**src/rtl/uart_rx_msg_collector.sv**
```systemverilog
// uart_rx_msg_collector: qualifies UART receiver bytes and assembles NUM_BYTES good bytes into one message word
//
// Ports:
//   clk                 system clock, rising edge
//   reset               synchronous, active-high reset
//   i_start_bit_found   receiver detected a start bit
//   i_rx_data           received character
//   i_rx_ferror         framing error for i_rx_data
//   i_rx_perror         parity error for i_rx_data
//   i_rx_valid          data/flags valid (level, may be held several cycles)
//   o_rx_en             receiver enable
//   o_rx_baud_select    baud select, tied to BAUD_SEL
//   o_msg_data          last complete message, first byte in the MS lane
//   o_msg_valid         one-cycle strobe: o_msg_data just updated
//   o_msg_abort         one-cycle strobe: partial message discarded
//   o_byte_idx          bytes collected in the current message
//   o_ferr_count        framing errors seen, saturating
//   o_perr_count        parity errors seen, saturating
//
// Optional feature: define RX_TIMEOUT_EN to abort a partial message after
// TIMEOUT_CYCLES clocks without a capture event.
module uart_rx_msg_collector #(
   parameter int         DATA_W         = 8,
   parameter int         NUM_BYTES      = 4,
   parameter logic [2:0] BAUD_SEL       = 3'b111,
   parameter int         CNT_W          = 8,
   parameter int         TIMEOUT_CYCLES = 1000000
) (
   input  logic                          clk,
   input  logic                          reset,
   input  logic                          i_start_bit_found,
   input  logic [DATA_W-1:0]             i_rx_data,
   input  logic                          i_rx_ferror,
   input  logic                          i_rx_perror,
   input  logic                          i_rx_valid,
   output logic                          o_rx_en,
   output logic [2:0]                    o_rx_baud_select,
   output logic [NUM_BYTES*DATA_W-1:0]   o_msg_data,
   output logic                          o_msg_valid,
   output logic                          o_msg_abort,
   output logic [$clog2(NUM_BYTES)-1:0]  o_byte_idx,
   output logic [CNT_W-1:0]              o_ferr_count,
   output logic [CNT_W-1:0]              o_perr_count
);
   localparam int IW = $clog2(NUM_BYTES);

   typedef enum logic [1:0] {S_IDLE, S_WAIT, S_COMMIT} state_t;

   state_t                        r_state;
   state_t                        w_next;
   logic                          r_valid_d;
   logic [NUM_BYTES*DATA_W-1:0]   r_buf;
   logic [NUM_BYTES*DATA_W-1:0]   r_msg;
   logic                          r_msg_valid;
   logic                          r_msg_abort;
   logic [IW-1:0]                 r_byte_idx;
   logic [CNT_W-1:0]              r_ferr_cnt;
   logic [CNT_W-1:0]              r_perr_cnt;
   logic                          w_cap;
   logic                          w_good;
   logic                          w_bad;
   logic                          w_last;
   logic                          w_expire;

   // Only a rising edge of the valid level is a capture; it counts only while waiting for a byte.
   assign w_cap  = i_rx_valid && !r_valid_d;
   assign w_good = (r_state == S_WAIT) && w_cap && !(i_rx_ferror || i_rx_perror);
   assign w_bad  = (r_state == S_WAIT) && w_cap && (i_rx_ferror || i_rx_perror);
   assign w_last = r_byte_idx == IW'(NUM_BYTES - 1);

`ifdef RX_TIMEOUT_EN
   localparam int TW = $clog2(TIMEOUT_CYCLES + 1);
   logic [TW-1:0] r_to_cnt;
   logic          w_to_run;
   // COMMIT is excluded so a completing message can never be aborted.
   assign w_to_run = (r_byte_idx != '0 || r_state == S_WAIT) && r_state != S_COMMIT;
   // A capture in the expiry cycle wins over the timeout.
   assign w_expire = w_to_run && !w_cap && r_to_cnt == TW'(TIMEOUT_CYCLES - 1);
   always_ff @(posedge clk) begin
      if (reset || w_cap || !w_to_run || w_expire) r_to_cnt <= '0;
      else r_to_cnt <= r_to_cnt + 1'b1;
   end
`else
   // Timeout disabled: expiry is constant false.
   assign w_expire = TIMEOUT_CYCLES < 0;
`endif

   always_ff @(posedge clk) begin
      if (reset) r_state <= S_IDLE;
      else r_state <= w_next;
   end

   always_comb begin
      w_next = r_state;
      case (r_state)
         S_IDLE:   w_next = i_start_bit_found ? S_WAIT : S_IDLE;
         S_WAIT:   w_next = (w_good && w_last) ? S_COMMIT : (w_good || w_bad || w_expire) ? S_IDLE : S_WAIT;
         default:  w_next = S_IDLE;
      endcase
   end

   always_comb o_rx_en = r_state == S_WAIT;

   always_ff @(posedge clk) begin
      if (reset) begin
         r_valid_d   <= 1'b0;
         r_buf       <= '0;
         r_msg       <= '0;
         r_msg_valid <= 1'b0;
         r_msg_abort <= 1'b0;
         r_byte_idx  <= '0;
         r_ferr_cnt  <= '0;
         r_perr_cnt  <= '0;
      end else begin
         r_valid_d   <= i_rx_valid;
         r_msg_valid <= r_state == S_COMMIT;
         r_msg_abort <= w_bad || w_expire;
         if (r_state == S_COMMIT) r_msg <= r_buf;
         // Lane k sits at the top minus k lanes so the first byte is most significant.
         if (w_good) r_buf[(NUM_BYTES - 1 - int'(r_byte_idx))*DATA_W +: DATA_W] <= i_rx_data;
         if (w_bad || w_expire || r_state == S_COMMIT) r_byte_idx <= '0;
         else if (w_good && !w_last) r_byte_idx <= r_byte_idx + 1'b1;
         if (w_bad && i_rx_ferror && r_ferr_cnt != '1) r_ferr_cnt <= r_ferr_cnt + 1'b1;
         if (w_bad && i_rx_perror && r_perr_cnt != '1) r_perr_cnt <= r_perr_cnt + 1'b1;
      end
   end

   assign o_rx_baud_select = BAUD_SEL;
   assign o_msg_data       = r_msg;
   assign o_msg_valid      = r_msg_valid;
   assign o_msg_abort      = r_msg_abort;
   assign o_byte_idx       = r_byte_idx;
   assign o_ferr_count     = r_ferr_cnt;
   assign o_perr_count     = r_perr_cnt;
endmodule

```
**config.mk**
```make
export PLATFORM = ihp-sg13g2
export DESIGN_NAME = uart_rx_msg_collector
export DESIGN_NICKNAME = d
export VERILOG_FILES = /design/src/rtl/uart_rx_msg_collector.sv
export SDC_FILE = /design/constraint.sdc
export NUM_CORES = 1
export LEC_CHECK = 0
export BUFFER_PORTS_ARGS = -buffer_cell sg13g2_buf_2
export CORE_MARGIN = 25
export CORE_UTILIZATION = 45
export CTS_BUF_LIST = sg13g2_buf_2 sg13g2_buf_4 sg13g2_buf_8
export CTS_CLUSTER_DIAMETER = 80
export CTS_CLUSTER_SIZE = 8
export DETAILED_ROUTE_END_ITERATION = 16
export PLACE_DENSITY = 0.68
export SLEW_MARGIN = 30
export SYNTH_ARGS = -nofsm -noshare
export SYNTH_HDL_FRONTEND = slang
export SYNTH_SLANG_ARGS = --single-unit
```
**constraint.sdc**
```tcl
create_clock -name clk -period 3 [get_ports clk]
set_input_delay 0.75 -clock clk [delete_from_list [all_inputs] [get_ports clk]]
set_output_delay 0.75 -clock clk [all_outputs]
set_load 0.03 [all_outputs]
```
* Word-level counts from Yosys, hierarchy flattened
Cells that the tools add are included.
** Storage, ports and cells
- Memories kept :: 0
- Bits in latches :: 0
- Bits in writable memories :: 0
- Output and inout port bits :: 56
- ROM bits :: 0
- Register bits after elaboration :: 87
** Cells by class
- $add $sub $neg :: 5
- Divide/modulo/power cells :: 0
- Eq/ne operators :: 5
- Bitwise logic cells :: 0
- Multiply operators :: 0
- Reductions and logical operators :: 18
- Shifts and indexed selects :: 2
- Order comparisons :: 0
- Muxes and demuxes :: 5
** Operators by type and width (number)
- $neg A6 Y33 :: 1
- $shift A8 B33 Y32 const A :: 1
- $shiftx A8 B33 Y32 :: 1
- $bwmux W32 :: 1
- $add A8 B1 Y8 const B :: 2
- $ne A8 B8 Y1 const B :: 2
- $logic_and A1 B1 Y1 :: 10
- $eq A2 B2 Y1 const B :: 2
- $pmux W2 S2 :: 1
- $logic_not A1 Y1 :: 3
- $logic_or A1 B1 Y1 :: 3
- $sub A2 B2 Y3 const A :: 1
- $add A2 B1 Y2 const B :: 1
- $eq A2 B1 Y1 const B :: 1
- $logic_not A2 Y1 :: 1
- $mux W1 :: 2
- $mux W2 :: 1
- $reduce_or A2 Y1 :: 1

* Logic depth before layout (Yosys ltp)
Gate-level depths: netlist (run 1).
- Depth after elaboration :: 8
- Mapped depth :: 7

* Least setup slack after synthesis (run 1)
Ideal clock, no wire load.
- Path type :: in2reg
- From :: in i_rx_ferror
- To :: reg r_buf[7]
- Cell stages on the path :: 6
- Slack :: 1.486 ns
- Arrival time :: 1.388 ns
- Path through :: nor2_1 > and4_1 > buf_4 > buf_8 > nand2b_1 > a21oi_1
** Between the ends
- Cells in the longest elaborated chain, start to end :: 3
** Ends and longest elaborated chain
- start, declared :: RTL line 33 : input logic i_rx_ferror,
- $logic_or A1 B1 Y1 :: RTL line 67 : assign w_good = (r_state == S_WAIT) && w_cap && !(i_rx_ferror || i_rx_perror);
- $logic_not A1 Y1 :: RTL line 67
- $logic_and A1 B1 Y1 :: RTL line 67
- end signal, assigned by index :: RTL line 120 : if (w_good) r_buf[(NUM_BYTES - 1 - int'(r_byte_idx))*DATA_W +: DATA_W] <= i_rx_data;
- end, declared :: RTL line 52 : logic [NUM_BYTES*DATA_W-1:0] r_buf;
No other way between the ends.
A chain may end at the register's enable or synchronous reset.

* Worst setup path in the final report (run 1)
- From :: in i_rx_ferror
- To :: reg r_buf[21]
Same word-level chain as after synthesis.

==> out/metrics.yaml, run 1 <==
finClkSkew_ns: 0.00518
hold_class: "flop to flop"
final_nets: 545
grt_pass1_wl_um: 20100
setup_slack_ns: 1.19
violations: "max-fanout violations"
min_period_ns: 1.81
syn_avg_cell_area_sq_um: 19.4
drtIter0Drc: 103
status: "finished with violations"
dr_wl_metal4_um: 44
core_area_sq_mm: 0.0149
route.detailed.drc: 0
yosys-top-cells-area: "dfrbpq_1 61%, mux2_1 7.6%, a22oi_1 5.0%, nor2b_1 4.3%, inv_1 3.2%"
nFillCells: 820
critical_path_required_ns: 3.20
clockRootBuffer: "buf_4"
post-cts-setup-buffers: 0
synthCells: 358
comb_power_share: 0.027
ioPinCount: 70
finalSetupTns_ns: 0
die_y_um: 174
place_hpwl_um: 10300
die_area_sq_mm: 0.0304
netlist_area_sq_mm: 0.00694
pre_cts_ws_ns: 0.868
numCtsBuffers: 17
slew_violations: 0
cts_tree: "done"
drive_gt1_frac: 0.165
synth_top_area_cell: "dfrbpq_1"
period_share: 0.604
worst_slew_pin_slew_ns: 0.627
final-setup-viol-count: 0
path_clk_slew_ns: 0.03
syn_to_final_growth_pct: 23.5
wl_per_cell_um: 23.8
dieWidth_um: 174
synth_seq_area_share: 0.614
swShare: 0.146
endpoint_kind: "flop"
drv_fanout: 1
clock_sinks: 87
first_pass_iters: 4
start_kind: "input port"
clkPwrFrac: 0.300
yosysWarnings: 1
ant_nets: 0
cts.path.max_buffers: 2
grtUsageTotal: 0.0577
tap_cells: 0
grt_max_degree: 17
hold_viol_final: 0
htreeDepth: 4
rows: 32
seqPwrFrac: 0.673
dr_wl_metal3_um: 5540
max_slew_margin: 0.750
diodes: 0
port_buffers: 66
p_switching_uw: 342
arrival_ns: 2.02
synth_flop_cell: "dfrbpq_1"
path_class: "input port to flop"
grt_antenna_before_repair: 0
grt_pass1_vias: 2948
clock_latency_ns: 0.33
power.density_mw_per_mm2: 273
ys_types: 28
postCtsResizedCells: 0
internal_power_uw: 2000
cts_hold_buf: 0
fmax_mhz: 552
ys_seq_elements: 87
routabilityCongestion: 0.502
p_leak_uw: 0.435
overflow: 0
crit_path_max_fanout: 8
synth.most_common_cell: "dfrbpq_1"
synth_common_cells: "87 x dfrbpq_1, 41 x inv_1, 33 x nor2b_1, 32 x a22oi_1, 29 x mux2_1"
routed_wl_um: 12800
wl_metal2_um: 7240
initial_utilization: 0.465
rsz0062_at_grt: "no"
yosysTopAreaCellShare: 0.614
peakVddDrop_mv: 8.91
cap_violations: 0
viasPerCell: 5.13
vias: 2762
-- worst max-delay path, cell delays in order --
cell     delay (ns)
buf_2          0.07
nor2_1         0.23
nand4_1        0.61
mux2_1         0.25
nor2b_1        0.10
-- power groups by stage --
stage | Sequential (uW) | Combinational (uW) | Clock, uW
6_report | 1580 | 64.1 | 702
5_1_grt | 1570 | 72.5 | 765
4_1_cts | 1580 | 62.0 | 718
3_5_place_dp | 1590 | 61.9 | 0
3_3_place_gp | 1590 | 61.1 | 0
2_1_floorplan | 1590 | 39.0 | 0
-- kinds of logic (layout without fill, tap and decap cells) --
logic type | Yosys count | in the layout | synth area share
compound gates | 55 | 55 | 0.0816
buf+inv | 63 | 154 | 0.0622
flops | 87 | 87 | 0.614
mux | 29 | 29 | 0.0758
other cells | 1 | 90 | 0.00105
simple gates | 123 | 123 | 0.165
-- cells in the final DEF, fill, tap and decap left out --
master / instances
tiehi: 90
nand2b_2: 1
nor3_1: 12
nand2b_1: 10
nor2_1: 17
a22oi_1: 32
inv_4: 1
buf_2: 66
nor4_1: 4
nand3_1: 10
buf_1: 20
o21ai_1: 4
nand4_1: 5
dfrbpq_1: 87
and4_1: 7
or3_2: 1
nor2b_1: 33
a21oi_1: 17
nor3_2: 2
nand3b_1: 1
or3_1: 1
nor2b_2: 1
mux2_1: 29
inv_1: 50
buf_4: 1
nand2_1: 15
buf_8: 16
a221oi_1: 2
and2_1: 3
-- flip-flops by register name, indices dropped and copies added, names as in the netlist --
signal	cells
r_buf	32
o_ferr_count	8
r_valid_d	1
o_msg_abort	1
o_perr_count	8
r_state	2
o_msg_valid	1
o_msg_data	32
o_byte_idx	2
-- final timing paths --
check	slack (ns)	cells after the start	from	to
min	0.30	2	r_buf[7]	o_msg_data[7]
max reg2reg	1.57	4	o_byte_idx[0]	r_buf[21]
max	1.19	5	i_rx_ferror	r_buf[21]
min reg2reg	0.30	2	r_buf[7]	o_msg_data[7]
-- area by class of cell --
cell class	count	area [sq um]	share of cell area
Tie cell	90	653	0.0762
Clock buffer	17	392	0.0457
Clock inverter	9	49.0	0.00571
Inverter	42	234	0.0273
Sequential cell	87	4260	0.497
Timing Repair Buffer	86	744	0.0867
Multi-Input combinational cell	207	2240	0.261
-- metrics by stage --
stage	total power [uW]	instance area (sq um)	cells	util	hold WS [ns]
3_3_place_gp	1650	8140	512	0.545	0.286
6_report	2340	8580	538	0.575	0.302
3_5_place_dp	1650	8140	512	0.545	0.292
5_1_grt	2410	8580	538	0.575	0.326
2_1_floorplan	1630	7590	447	-	0.279
4_1_cts	2360	8580	538	0.575	0.304
-- per-layer routing --
| metal | track usage | up-vias | share of wire |
|---|---|---|---|
| Metal5 | 0 | - | 0 |
| Metal4 | 0 | 0 | 0.0034 |
| Metal3 | 0.0888 | 10 | 0.43 |
| Metal2 | 0.149 | 1202 | 0.56 |
| Metal1 | - | 1550 | - |
Power figures use the tool's default switching activity.
==> run 2: changes to the inputs <==
Clock period 3 ns to 1.8 ns, I/O delays scaled along.
==> run 2 against run 1 <==
The flow still finishes with violations (max-fanout violations); critical path type is now flop to output port; clock skew shrank 0.00090 ns; core utilization grew 0.17 points; critical endpoint is now o_rx_en; clock power up 68%.
==> out/metrics.yaml, run 2 (synthesis results as in run 1) <==
routed_wl_um: 13200
reg2reg_to: "r_buf[25]"
drive_gt1_frac: 0.168
endpoint_kind: "output port"
place_hpwl_um: 10300
die_area_sq_mm: 0.0304
crit_chain: "nand2b_2, inv_4, buf_2"
clockRootBuffer: "buf_4"
clock_latency_ns: 0.33
p_leak_uw: 0.430
tap_cells: 0
grt_max_degree: 17
path_clk_slew_ns: 0.03
period_share: 0.749
rows: 32
path_class: "flop to output port"
numCtsBuffers: 17
reg2reg_slack_ns: 0.63
first_pass_iters: 4
ant_nets: 0
use_metal4: 0.000435
final-setup-viol-count: 0
crit_path_max_fanout: 8
vias: 2834
nFillCells: 811
core_area_sq_mm: 0.0149
diodes: 0
drv_fanout: 1
fmax_mhz: 742
metal2_usage: 0.155
min_period_ns: 1.35
hold_class: "input port to flop"
gr-usage-metal3: 0.0924
worst_slew_pin_slew_ns: 0.308
finalSetupTns_ns: 0
critical_path_required_ns: 1.35
start_kind: "flop"
violations: "max-fanout violations"
post-cts-setup-buffers: 0
final_nets: 548
grt_antenna_before_repair: 0
layoutNonFillerInstCount: 541
viasPerCell: 5.24
final_cell_mix: "90 x tiehi, 87 x dfrbpq_1, 68 x buf_2"
initial_utilization: 0.465
grtUsageTotal: 0.0601
place_area_sq_mm: 0.00816
die_y_um: 174
worst-r2r-cell-count: 6
syn_to_final_growth_pct: 23.9
multi_input_area_sq_mm: 0.00224
critPathMaxStageDelay_ns: 0.18
cap_violations: 0
postCtsResizedCells: 0
layout_commonest_cell: "tiehi"
cts_hold_buf: 0
max_slew_margin: 0.877
clock_sinks: 87
rsz0062_at_grt: "no"
crit_slowest_cell: "dfrbpq_1"
routabilityCongestion: 0.497
grt_pass1_vias: 2997
hold_viol_final: 0
dp.cells: 515
finalPower_uw: 3910
cts_tree: "done"
route.detailed.drc: 0
grt_pass1_wl_um: 20700
r2r-start: "r_state[1]"
hold_depth: 2
regArea_sq_mm: 0.00426
startpoint: "r_state[1]"
hold_ws_ns: 0.283
cts.path.max_buffers: 2
whs_endpoint: "r_valid_d"
htreeDepth: 4
drtIter0Drc: 156
finClkSkew_ns: 0.00427
dieWidth_um: 174
fin_area_sq_mm: 0.00860
slew_violations: 0
status: "finished with violations"
port_buffers: 66
grt_most_used_layer: "Metal2"
arrival_ns: 0.90
wl_per_cell_um: 24.4
min_from: "i_rx_valid"
power.density_mw_per_mm2: 455
overflow: 0
peakVddDrop_mv: 6.65
ioPinCount: 70
==> run 2: routing by layer <==
metal	vias up	routed length, um
Metal1	1552	-
Metal2	1243	7440
Metal3	39	5530
Metal4	0	229
Metal5	-	0
==> run 2: final cells by class <==
class | count | area share
flip-flops and latches | 87 | 0.495
multi-input cells | 207 | 0.261
repair buffers | 89 | 0.0894
tie cells | 90 | 0.0759
clock buffers | 17 | 0.0456
inverters | 42 | 0.0272
clock inverters | 9 | 0.00570
==> run 2: power by group <==
group / internal [uW] / switching, uW
logic: 26.8 / 79.3
registers: 2620 / 4.51
clock network: 684 / 495
==> run 2: worst max path at each step <==
stage                endpoint  slack [ns]  depth (start not counted)
finish                o_rx_en        0.45                          3
global route          o_rx_en        0.38                          3
CTS                   o_rx_en        0.43                          3
detailed placement  r_buf[22]        0.26                          6
global placement    r_buf[23]        0.28                          6
floorplan            r_buf[7]        0.59                          6
==> run 2: stage by stage <==
stage | util | worst slack [ns]
5_1_grt | 0.576 | 0.381
3_3_place_gp | 0.547 | 0.277
2_1_floorplan | - | 0.586
6_report | 0.576 | 0.452
3_5_place_dp | 0.547 | 0.255
4_1_cts | 0.576 | 0.432
==> run 2: worst max-delay path: cells and delay by family (launching register included) <==
family	cells	cell delay [ns]
buffers and inverters	2	0.20
flip-flops	1	0.18
AND/OR/NAND/NOR	1	0.18
==> run 3: changes to the inputs <==
Settings changed: ABC_AREA from default to 1, PLACE_DENSITY 0.68 to 0.71.
Clock period 1.8 ns to 1.23 ns, I/O delays scaled along.
==> run 3 against run 2 <==
The run still ends with max-fanout violations unresolved; via count increased by 6.5%; worst setup slack got worse by 0.40 ns; clock skew about the same; non-clock buffer count is 31 higher; core utilization up 4.1 points; die area shrank 2.2%; global-route usage hardly changed; final area rose by 2.1%; sequential power grew 46%.
==> out/metrics.yaml, run 3 <==
synthCells: 386
reg2reg_to: "r_buf[10]"
place_area_sq_mm: 0.00811
multi_input_area_sq_mm: 0.00198
hold_ws_ns: 0.129
die_area_sq_mm: 0.0297
grt_pass1_wl_um: 20000
synth_common_cells: "87 x dfrbpq_1, 69 x o21ai_1, 54 x nand2_1, 53 x inv_1, 46 x a21oi_1"
clock_latency_ns: 0.34
grt_max_degree: 17
yosys-top-cells-area: "dfrbpq_1 63%, o21ai_1 9.3%, a21oi_1 6.2%, nand2_1 5.8%, inv_1 4.3%"
synth_comb_area_leader: "compound AO/OA/AOI/OAI gates"
netlist_area_sq_mm: 0.00673
finalPower_uw: 5860
viasPerCell: 4.99
endpoint_kind: "flop"
fin_area_sq_mm: 0.00878
critical_path_required_ns: 1.45
synth_flop_cell: "dfrbpq_1"
r2r-start: "r_state[0]"
hold_depth: 2
dr_wl_metal4_um: 192
ioPinCount: 70
power.density_mw_per_mm2: 667
ys_types: 24
start_kind: "flop"
p_leak_uw: 0.383
hold_viol_final: 0
drive_gt1_frac: 0.207
cts_tree: "done"
violations: "max-fanout violations"
worst_slew_pin_slew_ns: 0.193
worst-r2r-cell-count: 9
min_from: "i_rx_valid"
yosys.area_share.simple: 0.125
place_hpwl_um: 9990
first_pass_iters: 4
ys_seq_elements: 87
path_class: "flop to flop"
reg2reg_slack_ns: 0.05
yosysWarnings: 1
peakVddDrop_mv: 11.3
overflow: 0
cts_hold_buf: 0
clock_sinks: 87
htreeDepth: 4
synth.most_common_cell: "dfrbpq_1"
clockRootBuffer: "buf_4"
yosysTopAreaCellShare: 0.634
cap_violations: 0
cts.path.max_buffers: 2
ant_nets: 0
wl_per_cell_um: 21.2
tap_cells: 0
grt_antenna_before_repair: 0
status: "finished with violations"
rows: 31
port_buffers: 66
die_y_um: 172
whs_endpoint: "r_valid_d"
min_period_ns: 1.18
nFillCells: 746
numCtsBuffers: 17
grtUsageTotal: 0.0605
core_area_sq_mm: 0.0142
layout_commonest_cell: "tiehi"
period_share: 0.957
rsz0062_at_grt: "yes"
dieWidth_um: 172
synth-compound-area-share: 0.155
synth_seq_area_share: 0.634
top_layer_used: "Metal4"
route.detailed.drc: 0
layoutNonFillerInstCount: 605
fmax_mhz: 849
slew_violations: 0
drtIter0Drc: 146
vias: 3019
routed_wl_um: 12800
dr_wl_metal3_um: 5560
wl_metal2_um: 7090
grt_pass1_vias: 3174
synth_xor_area_frac: 0.0108
initial_utilization: 0.473
synth_top_area_cell: "dfrbpq_1"
final-setup-viol-count: 0
diodes: 0
synth_mux_area_frac: 0
hold_class: "input port to flop"
syn_avg_cell_area_sq_um: 17.4
drv_fanout: 1
dp.cells: 560
final_cell_mix: "90 x tiehi, 85 x dfrbpq_1, 83 x buf_2"
finClkSkew_ns: 0.00419
regArea_sq_mm: 0.00427
max_slew_margin: 0.923
path_clk_slew_ns: 0.04
routabilityCongestion: 0.513
crit_path_max_fanout: 7
syn_to_final_growth_pct: 30.6
final_nets: 606
arrival_ns: 1.40
==> run 3: worst max path at each step <==
stage                               start               to
final                          r_state[0]        r_buf[10]
after floorplan           o_perr_count[2]  o_perr_count[5]
after global placement        i_rx_ferror        r_buf[11]
after global routing           r_state[0]        r_buf[10]
after detailed placement      i_rx_ferror        r_buf[11]
after CTS                      r_state[0]         r_buf[8]
==> run 3: what timing repair did <==
action,in CTS,in global routing
setup buffers,0,13
resized for setup,0,19
setup endpoints to repair,0,47
==> run 3: logic make-up after synthesis <==
group	Yosys count
DFF	87
other	1
buffers and inverters	75
and+or+nand+nor	103
AOI/OAI and AO/OA	115
xor gates and xnor gates	5
==> run 3: per-stage QoR <==
stage	setup TNS (ns)	setup WS [ns]	util
floorplan	0	0.000509	-
global placement	0	0.0140	0.570
detailed placement	-0.180	-0.0314	0.570
CTS	0	0.0185	0.605
global route	-0.176	-0.0320	0.617
finish	0	0.0528	0.617
==> run 3: layout make-up <==
class                           instances  share of cell area
Clock buffer                           23              0.0508
Sequential cell                        87               0.486
Timing Repair Buffer                  120               0.124
Clock inverter                          9             0.00558
Tie cell                               90              0.0744
Inverter                               53              0.0339
Multi-Input combinational cell        223               0.226
==> run 3: per-layer routing <==
layer | vias up | global-route usage
Metal1 | 1653 | -
Metal2 | 1312 | 0.153
Metal3 | 54 | 0.0946
Metal4 | 0 | 0.000767
Metal5 | - | 0
==> run 3: worst max-delay path, stage by stage, from the launching register on <==
cell	delay, ns
dfrbpq_2	0.19
inv_2	0.03
nor2_2	0.07
nand3b_1	0.13
nor2b_2	0.14
nand3_1	0.18
buf_4	0.13
buf_1	0.07
o21ai_1	0.08
a21oi_1	0.04
==> run 3: report_power, final <==
group | total, uW | switching [uW] | internal (uW)
combinational | 173 | 121 | 51.9
sequential | 3850 | 5.50 | 3840
clock | 1840 | 744 | 1100
